<file path="src/rtl/parity_pkg.sv">
// Shared constants and helpers for the parity streaming blocks.
//   PAR_EVEN / PAR_ODD : parity mode selectors for the ODD parameter
//   cnt_width()        : width of a counter that must hold 0..max_words
package parity_pkg;

    localparam int PAR_EVEN = 0;
    localparam int PAR_ODD  = 1;

    function automatic int cnt_width(input int max_words);
        return $clog2(max_words + 1);
    endfunction

endpackage

</file>
<file path="src/rtl/parity_reduce.sv">
// Combinational XOR reduction of one data word to a single parity bit.
// Ports:
//   data_i [WIDTH-1:0] : word to reduce
//   par_o              : XOR of all bits of data_i (even parity of the word)
module parity_reduce #(
    parameter int WIDTH = 8
) (
    input  logic [WIDTH-1:0] data_i,
    output logic             par_o
);

    // Running XOR chain; the last tap is the reduction of the whole word.
    logic [WIDTH-1:0] chain;

    assign chain[0] = data_i[0];

    generate
        for (genvar gi = 1; gi < WIDTH; gi++) begin : g_chain
            assign chain[gi] = chain[gi-1] ^ data_i[gi];
        end
    endgenerate

    assign par_o = chain[WIDTH-1];

endmodule

</file>
<file path="src/rtl/parity_stream.sv">
// Streaming parity generator for multi-word frames.
// Words arrive on a valid/ready channel; parity accumulates up to and
// including the word flagged in_last (or the MAX_WORDS-th word, which
// force-terminates the frame). One result per frame is presented on a
// valid/ready output channel.
//
// Optional checker: define PARITY_CHECK_EN to add in_par / out_err, which
// flag a mismatch between the computed parity and the received parity bit
// sampled with the final word.
//
// Ports:
//   clk, rst            : clock (rising edge), asynchronous active-high reset
//   in_valid/in_ready   : input handshake
//   in_data [WIDTH-1:0] : data word
//   in_last             : final word of frame
//   in_par              : received parity (PARITY_CHECK_EN only)
//   out_valid/out_ready : result handshake
//   out_par             : frame parity bit
//   out_words [CW-1:0]  : words in the frame, 1..MAX_WORDS
//   out_ovf             : frame force-terminated at MAX_WORDS
//   out_err             : out_par != in_par (PARITY_CHECK_EN only)
module parity_stream
    import parity_pkg::*;
#(
    parameter  int WIDTH     = 8,
    parameter  int ODD       = PAR_ODD,
    parameter  int MAX_WORDS = 16,
    localparam int CW        = cnt_width(MAX_WORDS)
) (
    input  logic             clk,
    input  logic             rst,
    input  logic             in_valid,
    output logic             in_ready,
    input  logic [WIDTH-1:0] in_data,
    input  logic             in_last,
`ifdef PARITY_CHECK_EN
    input  logic             in_par,
`endif
    output logic             out_valid,
    input  logic             out_ready,
    output logic             out_par,
    output logic [CW-1:0]    out_words,
    output logic             out_ovf
`ifdef PARITY_CHECK_EN
    ,
    output logic             out_err
`endif
);

    // The FSM state is the result-valid flag itself.
    localparam logic [0:0] ST_ACC  = 1'b0;
    localparam logic [0:0] ST_DONE = 1'b1;

    localparam logic [CW-1:0] LAST_CNT = CW'(MAX_WORDS - 1);

    logic          acc_q, acc_d;
    logic [CW-1:0] cnt_q, cnt_d;
    logic [0:0]    state_q, state_d;
    logic          par_q, par_d;
    logic [CW-1:0] words_q, words_d;
    logic          ovf_q, ovf_d;

    logic word_par;
    logic accept;
    logic at_limit;
    logic final_word;
    logic frame_x;
    logic frame_par;

    parity_reduce #(
        .WIDTH (WIDTH)
    ) u_reduce (
        .data_i (in_data),
        .par_o  (word_par)
    );

    // A held result blocks input so nothing can overwrite it.
    assign in_ready   = (state_q == ST_ACC) || out_ready;
    assign accept     = in_valid && in_ready;
    assign at_limit   = (cnt_q == LAST_CNT);
    assign final_word = in_last || at_limit;
    assign frame_x    = acc_q ^ word_par;
    assign frame_par  = (ODD != PAR_EVEN) ? ~frame_x : frame_x;

    always_comb begin
        acc_d   = acc_q;
        cnt_d   = cnt_q;
        state_d = state_q;
        par_d   = par_q;
        words_d = words_q;
        ovf_d   = ovf_q;

        case (state_q)
            ST_DONE: if (out_ready) state_d = ST_ACC;
            default: state_d = state_q;
        endcase

        if (accept) begin
            if (final_word) begin
                // New result loads even when the previous one is being
                // consumed this same cycle, keeping single-word frames at
                // full rate.
                state_d = ST_DONE;
                par_d   = frame_par;
                words_d = cnt_q + CW'(1);
                ovf_d   = !in_last && at_limit;
                acc_d   = 1'b0;
                cnt_d   = '0;
            end else begin
                acc_d = frame_x;
                cnt_d = cnt_q + CW'(1);
            end
        end
    end

    always_ff @(posedge clk or posedge rst) begin
        if (rst) begin
            acc_q   <= 1'b0;
            cnt_q   <= '0;
            state_q <= ST_ACC;
            par_q   <= 1'b0;
            words_q <= '0;
            ovf_q   <= 1'b0;
        end else begin
            acc_q   <= acc_d;
            cnt_q   <= cnt_d;
            state_q <= state_d;
            par_q   <= par_d;
            words_q <= words_d;
            ovf_q   <= ovf_d;
        end
    end

    assign out_valid = state_q[0];
    assign out_par   = par_q;
    assign out_words = words_q;
    assign out_ovf   = ovf_q;

`ifdef PARITY_CHECK_EN
    logic err_q, err_d;

    always_comb begin
        err_d = err_q;
        if (accept && final_word) err_d = frame_par ^ in_par;
    end

    always_ff @(posedge clk or posedge rst) begin
        if (rst) err_q <= 1'b0;
        else     err_q <= err_d;
    end

    assign out_err = err_q;
`endif

endmodule

</file>
<file path="config.mk">
export PLATFORM = asap7
export DESIGN_NAME = parity_stream
export DESIGN_NICKNAME = d
export VERILOG_FILES = /design/src/rtl/parity_pkg.sv /design/src/rtl/parity_reduce.sv /design/src/rtl/parity_stream.sv
export SDC_FILE = /design/constraint.sdc
export NUM_CORES = 1
export LEC_CHECK = 0
export BUFFER_PORTS_ARGS = -buffer_cell BUFx2_ASAP7_75t_R
export CAP_MARGIN = 20
export CORE_MARGIN = 1.5
export CORE_UTILIZATION = 45
export CORNER = WC
export CTS_CLUSTER_DIAMETER = 30
export DETAILED_ROUTE_END_ITERATION = 8
export GPL_TIMING_DRIVEN = 0
export PLACE_DENSITY_LB_ADDON = 0.08
export SYNTH_ARGS = -nofsm -noshare
export SYNTH_HDL_FRONTEND = slang
export SYNTH_SLANG_ARGS = --single-unit
export TNS_END_PERCENT = 20
</file>
<file path="constraint.sdc">
# times in ps, capacitances in fF
create_clock -name clk -period 421 [get_ports clk]
set_input_delay 21.05 -clock clk [delete_from_list [all_inputs] [get_ports clk]]
set_output_delay 21.05 -clock clk [all_outputs]
set_load 0.5 [all_outputs]
</file>
## Word level (Yosys, flattened, before mapping)

Index checks and enable logic that the tools add are counted.

- Reduce and logical (&&, ||, !) cells: 6
- Magnitude comparators: 0
- Shift-type cells: 0
- Equal/unequal tests: 1
- Muxes and demuxes: 6
- Bitwise logic cells: 10
- Multiply operators: 0
- Add/subtract/negate cells: 1
- Div/mod/pow operators: 0

Operators with widths:

| cell | count |
|---|---|
| XOR 1 bit | 8 |
| adder 5 x 1 -> 5 bit, second input constant | 1 |
| == test 5 x 4 -> 1 bit, second input constant | 1 |
| 2-to-1 mux 1 bit | 5 |
| 2-to-1 mux 5 bit | 1 |
| logical AND 1 bit | 2 |
| logical OR 1 bit | 2 |
| NOT 1 bit | 2 |
| AND reduction 2 bit | 1 |
| zero test 1 bit | 1 |

- Output and inout port bits: 9
- Bits of input ports: 13
- ROM bits: 0
- Bits in latches: 0
- RAM bits: 0
- Flip-flop bits (word level): 14
- Word-level logic and storage cells: 30
- Memories kept: 0

## Depth between registers and ports, before layout

Gate-level depths: netlist (run 1).

- Word-level depth: 9
- Depth in mapped cells: 7
- Depth with buffers taken out: 5

## Modules after synthesis

Synthesis (run 1) repeated with hierarchy kept, for this count alone.

- Cells, all modules: 80
- Area total of the unflattened synthesis: 11.897 um2

By module, submodules not included:

| module | area an instance (um2) | times used | cells each | seq. area each (um2) |
|---|---|---|---|---|
| parity_stream | 10.731 | 1 | 73 | 5.307 |
| parity_reduce | 1.166 | 1 | 7 | 0.000 |

## Least setup slack after synthesis (run 1)

OpenSTA, ideal clock, no wires.

- Path kind: register -> register
- From: register cnt_q[1]
- To: register words_q[0], in the netlist out_words[0]
- Library setup time: 34.0 ps
- Required time: 387.0 ps
- Setup slack: 22.7 ps
- Cell stages (with the launch flop): 7
- Path buffers: 1
- Data arrival time: 364.3 ps
- Clock period less this slack: 398.3 ps
- Cells stage by stage: DFFASRHQNx1 OR4x1 OA21x2 OR2x2 BUFx6f NAND2x1 OA21x2

- Word-level cells in the longest chain between the ends: 3

Ends and longest elaborated chain:

| element | line | RTL |
|---|---|---|
| from (decl) | parity_stream.sv:57 | `logic [CW-1:0] cnt_q, cnt_d;` |
| from (signal assigned) | parity_stream.sv:126 | `cnt_q <= cnt_d;` |
| == test 5 x 4 -> 1 bit | parity_stream.sv:80 | `assign at_limit = (cnt_q == LAST_CNT);` |
| logical OR 1 bit | parity_stream.sv:81 | `assign final_word = in_last \|\| at_limit;` |
| AND reduction 2 bit (no line) | n/a |  |
| to (signal assigned) | parity_stream.sv:129 | `words_q <= words_d;` |
| to (decl) | parity_stream.sv:60 | `logic [CW-1:0] words_q, words_d;` |

Every way passes these cells.
A chain may end at the register's enable or synchronous reset.

## Worst setup path after layout (run 1)

- From: register cnt_q[0]
- To: register words_q[0], in the netlist out_words[0]

- Word-level cells in the longest chain between the ends: 3
- Elaborated cells between the ends (all ways): 4
- Those cells by class: 1 x add/sub; 1 x eq/ne; 2 x reduce/logical

Ends and longest elaborated chain:

| element |
|---|
| parallel branches: the longest is 3 deep, another holds adder 5 x 1 -> 5 bit |

Parallel ways; which one is timed is not known.

==> results of run 1 <==
## layout make-up
| class | instances | area, sq um |
|---|---|---|
| buffer | 3 | 0.4082 |
| fill | 160 | 9.113 |
| tie | 14 | 0.6124 |
| tap | 36 | 1.050 |
| multi-input combinational | 51 | 5.628 |
| clock buffer | 4 | 0.3937 |
| timing repair buffer | 26 | 1.895 |
| inverter | 12 | 0.5249 |
| sequential | 14 | 5.307 |
## state kept, by name (all words and copies together) (netlist names)
signal     flops
acc_q          1
cnt_q          5
out_ovf        1
out_par        1
out_valid      1
out_words      5
## cells by family (layout without fill, tap and decap cells)
group,Yosys count,in the layout,synth area share [%]
xor+xnor,9,9,12.12
flops,14,14,44.55
other cells,1,14,0.3672
buf+inv,15,45,7.834
simple gates,22,22,16.77
compound gates,20,20,18.36
## through the flow
step | area [sq um] | util (%) | instances | worst slack, ps | power [uW]
3_5_place_dp | 15.06 | 60.41 | 151 | 5.636 | 98.48
4_1_cts | 15.67 | 62.87 | 158 | 6.804 | 121.2
5_1_grt | 15.82 | 63.45 | 160 | 5.466 | 125.8
6_report | 15.82 | 63.45 | 160 | 12.79 | 120.5
2_1_floorplan | 12.48 | - | 94 | 22.71 | 86.66
3_3_place_gp | 15.06 | 60.41 | 151 | 8.336 | 97.61
## routing by layer
layer	vias up	GRT usage [%]
M7	-	0
M6	0	0
M2	467	8.822
M5	0	1.922
M4	11	2.379
M1	330	-
M3	54	7.318
## report_power, final
part	leakage, uW	total, uW	switching (uW)	internal [uW]
Clock	0.00613	21.6	9.71	11.9
Combinational	0.113	53.4	22.5	30.8
Sequential	0.0305	45.5	6.10	39.3
Total	0.150	121	38.3	82.1
## final timing paths
| path | endpoint | cells past startpoint |
|---|---|---|
| worst max register to register | out_words[0] | 7 |
| worst min register to register | out_ovf | 1 |
| worst min-delay path | out_valid | 4 |
| worst max-delay path | out_words[0] | 7 |
| min in group asynchronous | out_valid | 3 |
| max in group asynchronous | out_words[4] | 3 |
## timing repair
action / in CTS / in global routing
setup buffers: 1 / 1
endpoints found under the setup margin: 1 / 1
cloned: 0 / 0
endpoints found under the hold margin: 15 / 1
hold buffers: 2 / 1
pin swaps: 0 / 1
## cell usage after synthesis
| master | instances | area, sq um |
|---|---|---|
| AND2x2 | 2 | 0.1750 |
| OA21x2 | 8 | 0.8165 |
| NAND2x1 | 10 | 0.8748 |
| OR2x2 | 2 | 0.1750 |
| NOR2x1 | 2 | 0.1750 |
| INVx1 | 12 | 0.5249 |
| AOI22x1 | 1 | 0.1458 |
| BUFx4f | 1 | 0.1166 |
| OR4x1 | 1 | 0.1021 |
| DFFASRHQNx1 | 14 | 5.307 |
| BUFx6f | 2 | 0.2916 |
| AO31x2 | 1 | 0.2333 |
| AND4x2 | 1 | 0.1166 |
| AND4x1 | 2 | 0.2041 |
| XOR2x2 | 2 | 0.3208 |
| OR3x1 | 1 | 0.08748 |
| AND3x1 | 1 | 0.08748 |
| OAI21x1 | 4 | 0.4666 |
| TIEHIx1 | 1 | 0.04374 |
| AO21x1 | 6 | 0.5249 |
| XNOR2x2 | 7 | 1.123 |
## worst register-to-register path, stage delays in order, from the launching register on
cell and delay [ps]:
DFFASRHQNx1 98, BUFx6f 41, OR4x1 73, OA21x2 47, OR2x2 37, BUFx6f 33
NAND2x1 18, OA21x2 34
==> flow_metrics.tcl, run 1 <==
set metrics [dict create \
    drt-m2-wl_um 81 \
    rows 18 \
    min_period_ps 408.2 \
    boundaryPins 22 \
    layout-drive-gt1-share_pct 45.16 \
    cp-startpoint "cnt_q[0]" \
    leakage_uw 0.1497 \
    syn2layout_area_growth_pct 32.80 \
    grt_max_degree 15 \
    cts.sinks 14 \
    cts_root_buf "BUFx2" \
    dr.first_iter.drc_count 6 \
    ant_nets 0 \
    start_util_pct 47.78 \
    nets 138 \
    rsz0062_at_grt "false" \
    design.die.area_sq_um 66.32 \
    setup_viol 0 \
    syn_inst 81 \
    h-tree-depth 1 \
    post_cts_resize_count 0 \
    syn_avg_cell_area_sq_um 0.1471 \
    vias 862 \
    arrival_ps 444 \
    worst-setup-path-type "register to register" \
    tns_ps 0 \
    drt_wl_total_um 208 \
    avgViaCountPerCell 5.388 \
    hold_viol 0 \
    slew-limit-headroom_pct 43.61 \
    grt_pass1_vias 822 \
    synth_cell_types 21 \
    maxCapViolCount 0 \
    highest_layer "M5" \
    portBuffers 21 \
    drt_pass1_iterations 2 \
    r2r_start "cnt_q[0]" \
    final-max-slew-violation-count 0 \
    worstSkewPairLatency_ps 62 \
    hpwl_um 162.3 \
    hold_path.startpoint "out_ready" \
    cts_buffers 3 \
    ys_ff_latch 14 \
    worst_ep_required_time_ps 456 \
    r2r_slack_ps 13 \
    grt_pass1_wl_um 355 \
    yosysSeqAreaShare_pct 44.55 \
    route.detailed.drc 0 \
    m4WireLength_um 24 \
    grt_overflow 0 \
    core_sq_um 24.93 \
    crit_family "simple AND/OR/NAND/NOR gates" \
    max_stage_delay_ps 98 \
    hp-class "primary input to register" \
    die_w_um 8.144 \
    max_freq_ghz 2.450 \
    cp-start-kind "register" \
    grt.total_usage_pct 4.130 \
    wl_m3_um 93 \
    syn_area_sq_um 11.91 \
    ir_drop_uv 3962 \
    insertedDiodeCount 0 \
    tritoncts "done" \
    period_share_pct 96.96 \
    finClkSkew_ps 4.487 \
    crit_chain "BUFx6f, OR4x1, OA21x2, OR2x2, BUFx6f, NAND2x1, OA21x2" \
    place.gp.congestion 0.4825 \
    clk_pin_slew_worst_paths_ps 39 \
    ys.warnings.count 1 \
    hold_ws_ps 12.76 \
    wl_per_cell_um 1.300 \
    cts_max_path_buffers 2 \
    cp-end-kind "register" \
    die_h_um 8.144 \
    layout_common_cells "BUFx2, DFFASRHQNx1, TIEHIx1" \
    cp_slowest_cell "DFFASRHQNx1" \
    cp_max_fo 9 \
    final_common_cell "BUFx2" \
    cellPowerDensity_nw_per_um2 7618 \
    worstMarginPinSlew_ps 180.4 \
    status "finished clean" \
    path_buf_inv 2 \
]
No activity file was read; power rests on OpenSTA's default activity.
==> run 2, diff against run 1 <==
- ABC_AREA: not set -> 1
==> run 2 against run 1 <==
- critical path depth increased by 1
- fmax increased by 2.1%
- via count increased by 6.3%
==> flow_metrics.tcl, run 2 <==
set metrics [dict create \
    status "finished clean" \
    worst-setup-path-type "register to register" \
    layout-drive-gt1-share_pct 38.03 \
    m4_usage_pct 2.397 \
    worst_ep_required_time_ps 458 \
    r2r_start "cnt_q[0]" \
    r2r_slack_ps 21 \
    r2r-end "out_words[2]" \
    clk_pin_slew_worst_paths_ps 37 \
    synth_top_area_share_pct 36.55 \
    setup_viol 0 \
    power_frac_clock_pct 18.0 \
    cp_max_fo 10 \
    cts_buffers 3 \
    crit_chain "NOR2x2, NAND2x2, NOR2x2, AOI21x1, NOR2x1, BUFx6f, NAND2x1, OA21x2" \
    post_cts_resize_count 0 \
    rr_worst_depth 8 \
    ir_drop_uv 2768 \
    ys_top_cells_by_count "INVx1, DFFASRHQNx1, NOR2x1" \
    final_common_cell "BUFx2" \
    max_stage_delay_ps 122 \
    cts_root_buf "BUFx2" \
    avgViaCountPerCell 5.033 \
    wl_per_cell_um 1.192 \
    hpwl_um 186.6 \
    post-route-util_pct 59.13 \
    p_int_uw 51.98 \
    syn_area_sq_um 14.52 \
    die_w_um 8.680 \
    boundaryPins 22 \
    route.detailed.drc 0 \
    hold_ws_ps 0.1524 \
    top_usage_layer "M2" \
    slew-limit-headroom_pct 41.62 \
    leakage_uw 0.1723 \
    place.gp.congestion 0.4877 \
    maxCapViolCount 0 \
    crit_path_frequent_cell "NOR2x2" \
    core_sq_um 30.33 \
    ys.warnings.count 1 \
    dr.first_iter.drc_count 8 \
    worstMarginPinSlew_ps 186.8 \
    drt_wl_total_um 217 \
    ys_async_sr_fraction_pct 100.0 \
    hp-class "primary input to asynchronous set/reset pin" \
    design.die.area_sq_um 75.34 \
    p_seq_share_pct 38.8 \
    drt_pass1_iterations 2 \
    synth_top_area_cell "DFFASRHQNx1" \
    synth_flop_cell "DFFASRHQNx1" \
    tns_ps 0 \
    dp.cells 178 \
    grt_max_degree 15 \
    ant_nets 0 \
    p_sw_share_pct 36.69 \
    worstSkewPairLatency_ps 61 \
    start_util_pct 47.89 \
    switching_power_uw 30.23 \
    cts_max_path_buffers 2 \
    min_period_ps 400.0 \
    cp-end-kind "register" \
    syn2layout_area_growth_pct 23.49 \
    cp-start-kind "register" \
    h-tree-depth 1 \
    arrival_ps 437 \
    cts.sinks 14 \
    synth_cell_types 25 \
    insertedDiodeCount 0 \
    grt_overflow 0 \
    tritoncts "done" \
    total_power_uw 82.37 \
    nets 157 \
    synthTopCellsByArea "DFFASRHQNx1, XOR2x2, NOR2x1" \
    rows 20 \
    hold_viol 0 \
    portBuffers 19 \
    grt.total_usage_pct 3.839 \
    die_h_um 8.680 \
    period_share_pct 95.01 \
    grtUsagem3_pct 7.224 \
    layout_common_cells "BUFx2, INVx1, DFFASRHQNx1, TIEHIx1, NOR2x1" \
    vias 916 \
    final_cells 182 \
    finClkSkew_ps 4.620 \
    cp_slowest_cell "DFFASRHQNx1" \
    cellPowerDensity_nw_per_um2 4593 \
    max_freq_ghz 2.500 \
    syn_avg_cell_area_sq_um 0.1370 \
    yosys.cell_count.top_type "INVx1" \
    grt_use_m2_pct 7.839 \
    rsz0062_at_grt "false" \
    ys_ff_latch 14 \
    grt_pass1_wl_um 388 \
    grt_pass1_vias 882 \
    combPwrFrac_pct 43.1 \
    yosysSeqAreaShare_pct 36.55 \
    syn_inst 106 \
    final-max-slew-violation-count 0 \
]
==> run 2: worst max-delay path, delay by kind of cell (launching register included) <==
family	cells	cell delay, ps
flip-flops	1	122
AO/OA/AOI/OAI	2	66
buffers and inverters	1	39
AND/OR/NAND/NOR	5	147
==> run 2: through the flow <==
step	instance area [sq um]	setup slack [ps]
2_1_floorplan	15.09	45.11
3_3_place_gp	17.64	24.45
3_5_place_dp	17.64	23.28
4_1_cts	17.93	21.14
5_1_grt	17.93	2.385
6_report	17.93	21.01
==> run 2: layout make-up <==
cell class / instances / area (sq um)
Tie cell: 14 / 0.6124
Multi-Input combinational cell: 68 / 7.844
Timing Repair Buffer: 20 / 1.458
Inverter: 19 / 0.8894
Fill cell: 178 / 12.39
Clock buffer: 3 / 0.2187
Tap cell: 40 / 1.166
Buffer: 4 / 0.4374
Sequential cell: 14 / 5.307
==> run 2: logic make-up after synthesis <==
logic type / Yosys count / synth area share [%]
other cells: 1 / 0.3012
flops: 14 / 36.55
compound gates: 24 / 18.27
buf+inv: 23 / 9.137
xor+xnor: 12 / 13.25
simple gates: 32 / 22.49
==> run 2: repair_timing <==
action	in CTS	in global routing
hold endpoints to repair	1	0
hold buffers	1	0
setup buffers	0	0
==> run 2: power by group through the flow <==
| stage | sequential (uW) | clock [uW] | combinational (uW) |
|---|---|---|---|
| 2_1_floorplan | 32.2 | 0 | 28.8 |
| 3_3_place_gp | 32.6 | 0 | 35.4 |
| 3_5_place_dp | 32.7 | 0 | 35.8 |
| 4_1_cts | 32.1 | 15.4 | 36.0 |
| 5_1_grt | 32.3 | 16.5 | 37.8 |
| 6_report | 32.0 | 14.8 | 35.5 |
==> run 2: worst max path at each step <==
stage	start	end	slack, ps	cells after the start
CTS	cnt_q[0]	out_words[2]	21	8
detailed placement	cnt_q[0]	out_words[2]	23	8
global placement	cnt_q[0]	out_words[2]	24	8
finish	cnt_q[0]	out_words[2]	21	8
floorplan	cnt_q[0]	out_words[1]	45	8
global route	cnt_q[0]	out_words[2]	2	8
==> run 2: routing by layer <==
metal | wire length, um | share of wire (%)
M2 | 86 | 40
M3 | 101 | 47
M4 | 20 | 9.2
M5 | 9 | 4.1
M6 | 0 | 0
M7 | 0 | 0
==> run 3, diff against run 2 <==
- MAX_ROUTING_LAYER: not set -> M5
==> run 3 against run 2 <==
- worst setup slack worse by 0.26 ps
- final area unchanged
- count of clock-buffer cells in the layout unchanged
- non-clock buffer count unchanged
- critical path depth unchanged
- largest cell class unchanged
- highest routed layer unchanged
==> flow_metrics.tcl, run 3 (synthesis results as in run 2) <==
set metrics [dict create \
    status "finished clean" \
    final-max-slew-violation-count 0 \
    dr.first_iter.drc_count 14 \
    place.gp.congestion 0.5279 \
    avgViaCountPerCell 5.011 \
    drt_pass1_iterations 3 \
    cp-start-kind "register" \
    final_cells 182 \
    hpwl_um 186.6 \
    cts_max_path_buffers 2 \
    drt_wl_total_um 217 \
    crit_chain "NOR2x2, NAND2x2, NOR2x2, AOI21x1, NOR2x1, BUFx6f, NAND2x1, OA21x2" \
    grt_pass1_wl_um 385 \
    hold_viol 0 \
    tns_ps 0 \
    core_sq_um 30.33 \
    dp.cells 178 \
    cts_buffers 3 \
    h-tree-depth 1 \
    leakage_uw 0.1723 \
    rsz0062_at_grt "false" \
    layout-drive-gt1-share_pct 38.03 \
    period_share_pct 95.07 \
    layout_common_cells "BUFx2, INVx1, DFFASRHQNx1, TIEHIx1, NOR2x1" \
    cellPowerDensity_nw_per_um2 4593 \
    cts_setup_buffers 0 \
    cp_slowest_cell "DFFASRHQNx1" \
    hp-class "primary input to asynchronous set/reset pin" \
    worstMarginPinSlew_ps 187.1 \
    arrival_ps 437 \
    grt_pass1_vias 893 \
    crit_path_frequent_cell "NOR2x2" \
    cp_max_fo 10 \
    vias 912 \
    min_period_ps 400.3 \
    start_util_pct 47.89 \
    finClkSkew_ps 4.619 \
    setup_viol 0 \
    place_area_sq_um 17.64 \
    hold_ws_ps 0.2297 \
    worstSkewPairLatency_ps 61 \
    ir_drop_uv 2766 \
    worst-setup-path-type "register to register" \
    boundaryPins 22 \
    max_freq_ghz 2.498 \
    path_buf_inv 1 \
    portBuffers 19 \
    final_common_cell "BUFx2" \
    wl_per_cell_um 1.192 \
    maxCapViolCount 0 \
    max_stage_delay_ps 122 \
    grt_max_degree 15 \
    cts_hold_buf 1 \
    design.die.area_sq_um 75.34 \
    die_h_um 8.680 \
    tritoncts "done" \
    cp-end-kind "register" \
    cts.sinks 14 \
    crit_family "simple AND/OR/NAND/NOR gates" \
    rows 20 \
    grt.total_usage_pct 5.003 \
    syn2layout_area_growth_pct 23.49 \
    slew-limit-headroom_pct 41.53 \
    nets 157 \
    post_cts_resize_count 0 \
    design_area_sq_um 17.93 \
    grt_overflow 0 \
    route.detailed.drc 0 \
    die_w_um 8.680 \
    cts_root_buf "BUFx2" \
    insertedDiodeCount 0 \
    worst_ep_required_time_ps 458 \
    clk_pin_slew_worst_paths_ps 37 \
    ant_nets 0 \
]
[run 3: cell counts in the layout (fill, tap and decap cells not counted)]
Identical to the previous run, type by type.
[run 3: worst paths after layout]
path / to / start / slack, ps / cells after the start
worst max-delay path: out_words[2] / cnt_q[0] / 21 / 8
min in group clk: cnt_q[3] / in_last / 3 / 3
worst max register to register: out_words[2] / cnt_q[0] / 21 / 8
max in group asynchronous: acc_q / rst / 379 / 2
worst min-delay path: cnt_q[1] / rst / 0.2 / 2
worst min register to register: cnt_q[2] / cnt_q[2] / 94 / 1
[run 3: area by class of cell]
type / count / area (sq um)
fillers: 178 / 12.39
flip-flops and latches: 14 / 5.307
clock buffers: 3 / 0.2187
multi-input cells: 68 / 7.844
tie cells: 14 / 0.6124
well taps: 40 / 1.166
repair buffers: 20 / 1.458
inverters: 19 / 0.8894
plain buffers: 4 / 0.4374
[run 3: per-stage QoR]
stage | util [%] | total power [uW] | worst slack [ps]
global route | 59.13 | 86.60 | 2.385
detailed placement | 58.17 | 68.49 | 23.21
CTS | 59.13 | 83.53 | 21.07
finish | 59.13 | 82.38 | 20.75
global placement | 58.17 | 68.07 | 24.38
floorplan | - | 61.03 | 45.11
[run 3: worst register-to-register path, stage delays in order (launching register included)]
cell and delay [ps]:
DFFASRHQNx1 122, NOR2x2 40, NAND2x2 31, NOR2x2 26, AOI21x1 34, NOR2x1 32
BUFx6f 39, NAND2x1 20, OA21x2 32
[run 3: layer usage]
layer | routed length [um] | up-vias | global-route usage [%]
M1 | - | 383 | -
M2 | 91 | 482 | 8.413
M3 | 101 | 36 | 7.183
M4 | 14 | 11 | 1.758
M5 | 9 | 0 | 1.515
M6 | 0 | 0 | -
M7 | 0 | - | -
[run 3: power by group]
group | internal, uW | switching, uW | leakage (uW) | total [uW]
Combinational | 17.7 | 17.7 | 0.140 | 35.5
Clock | 5.73 | 9.11 | 0.00283 | 14.8
Sequential | 28.5 | 3.41 | 0.0296 | 32.0
Total | 52.0 | 30.2 | 0.172 | 82.4
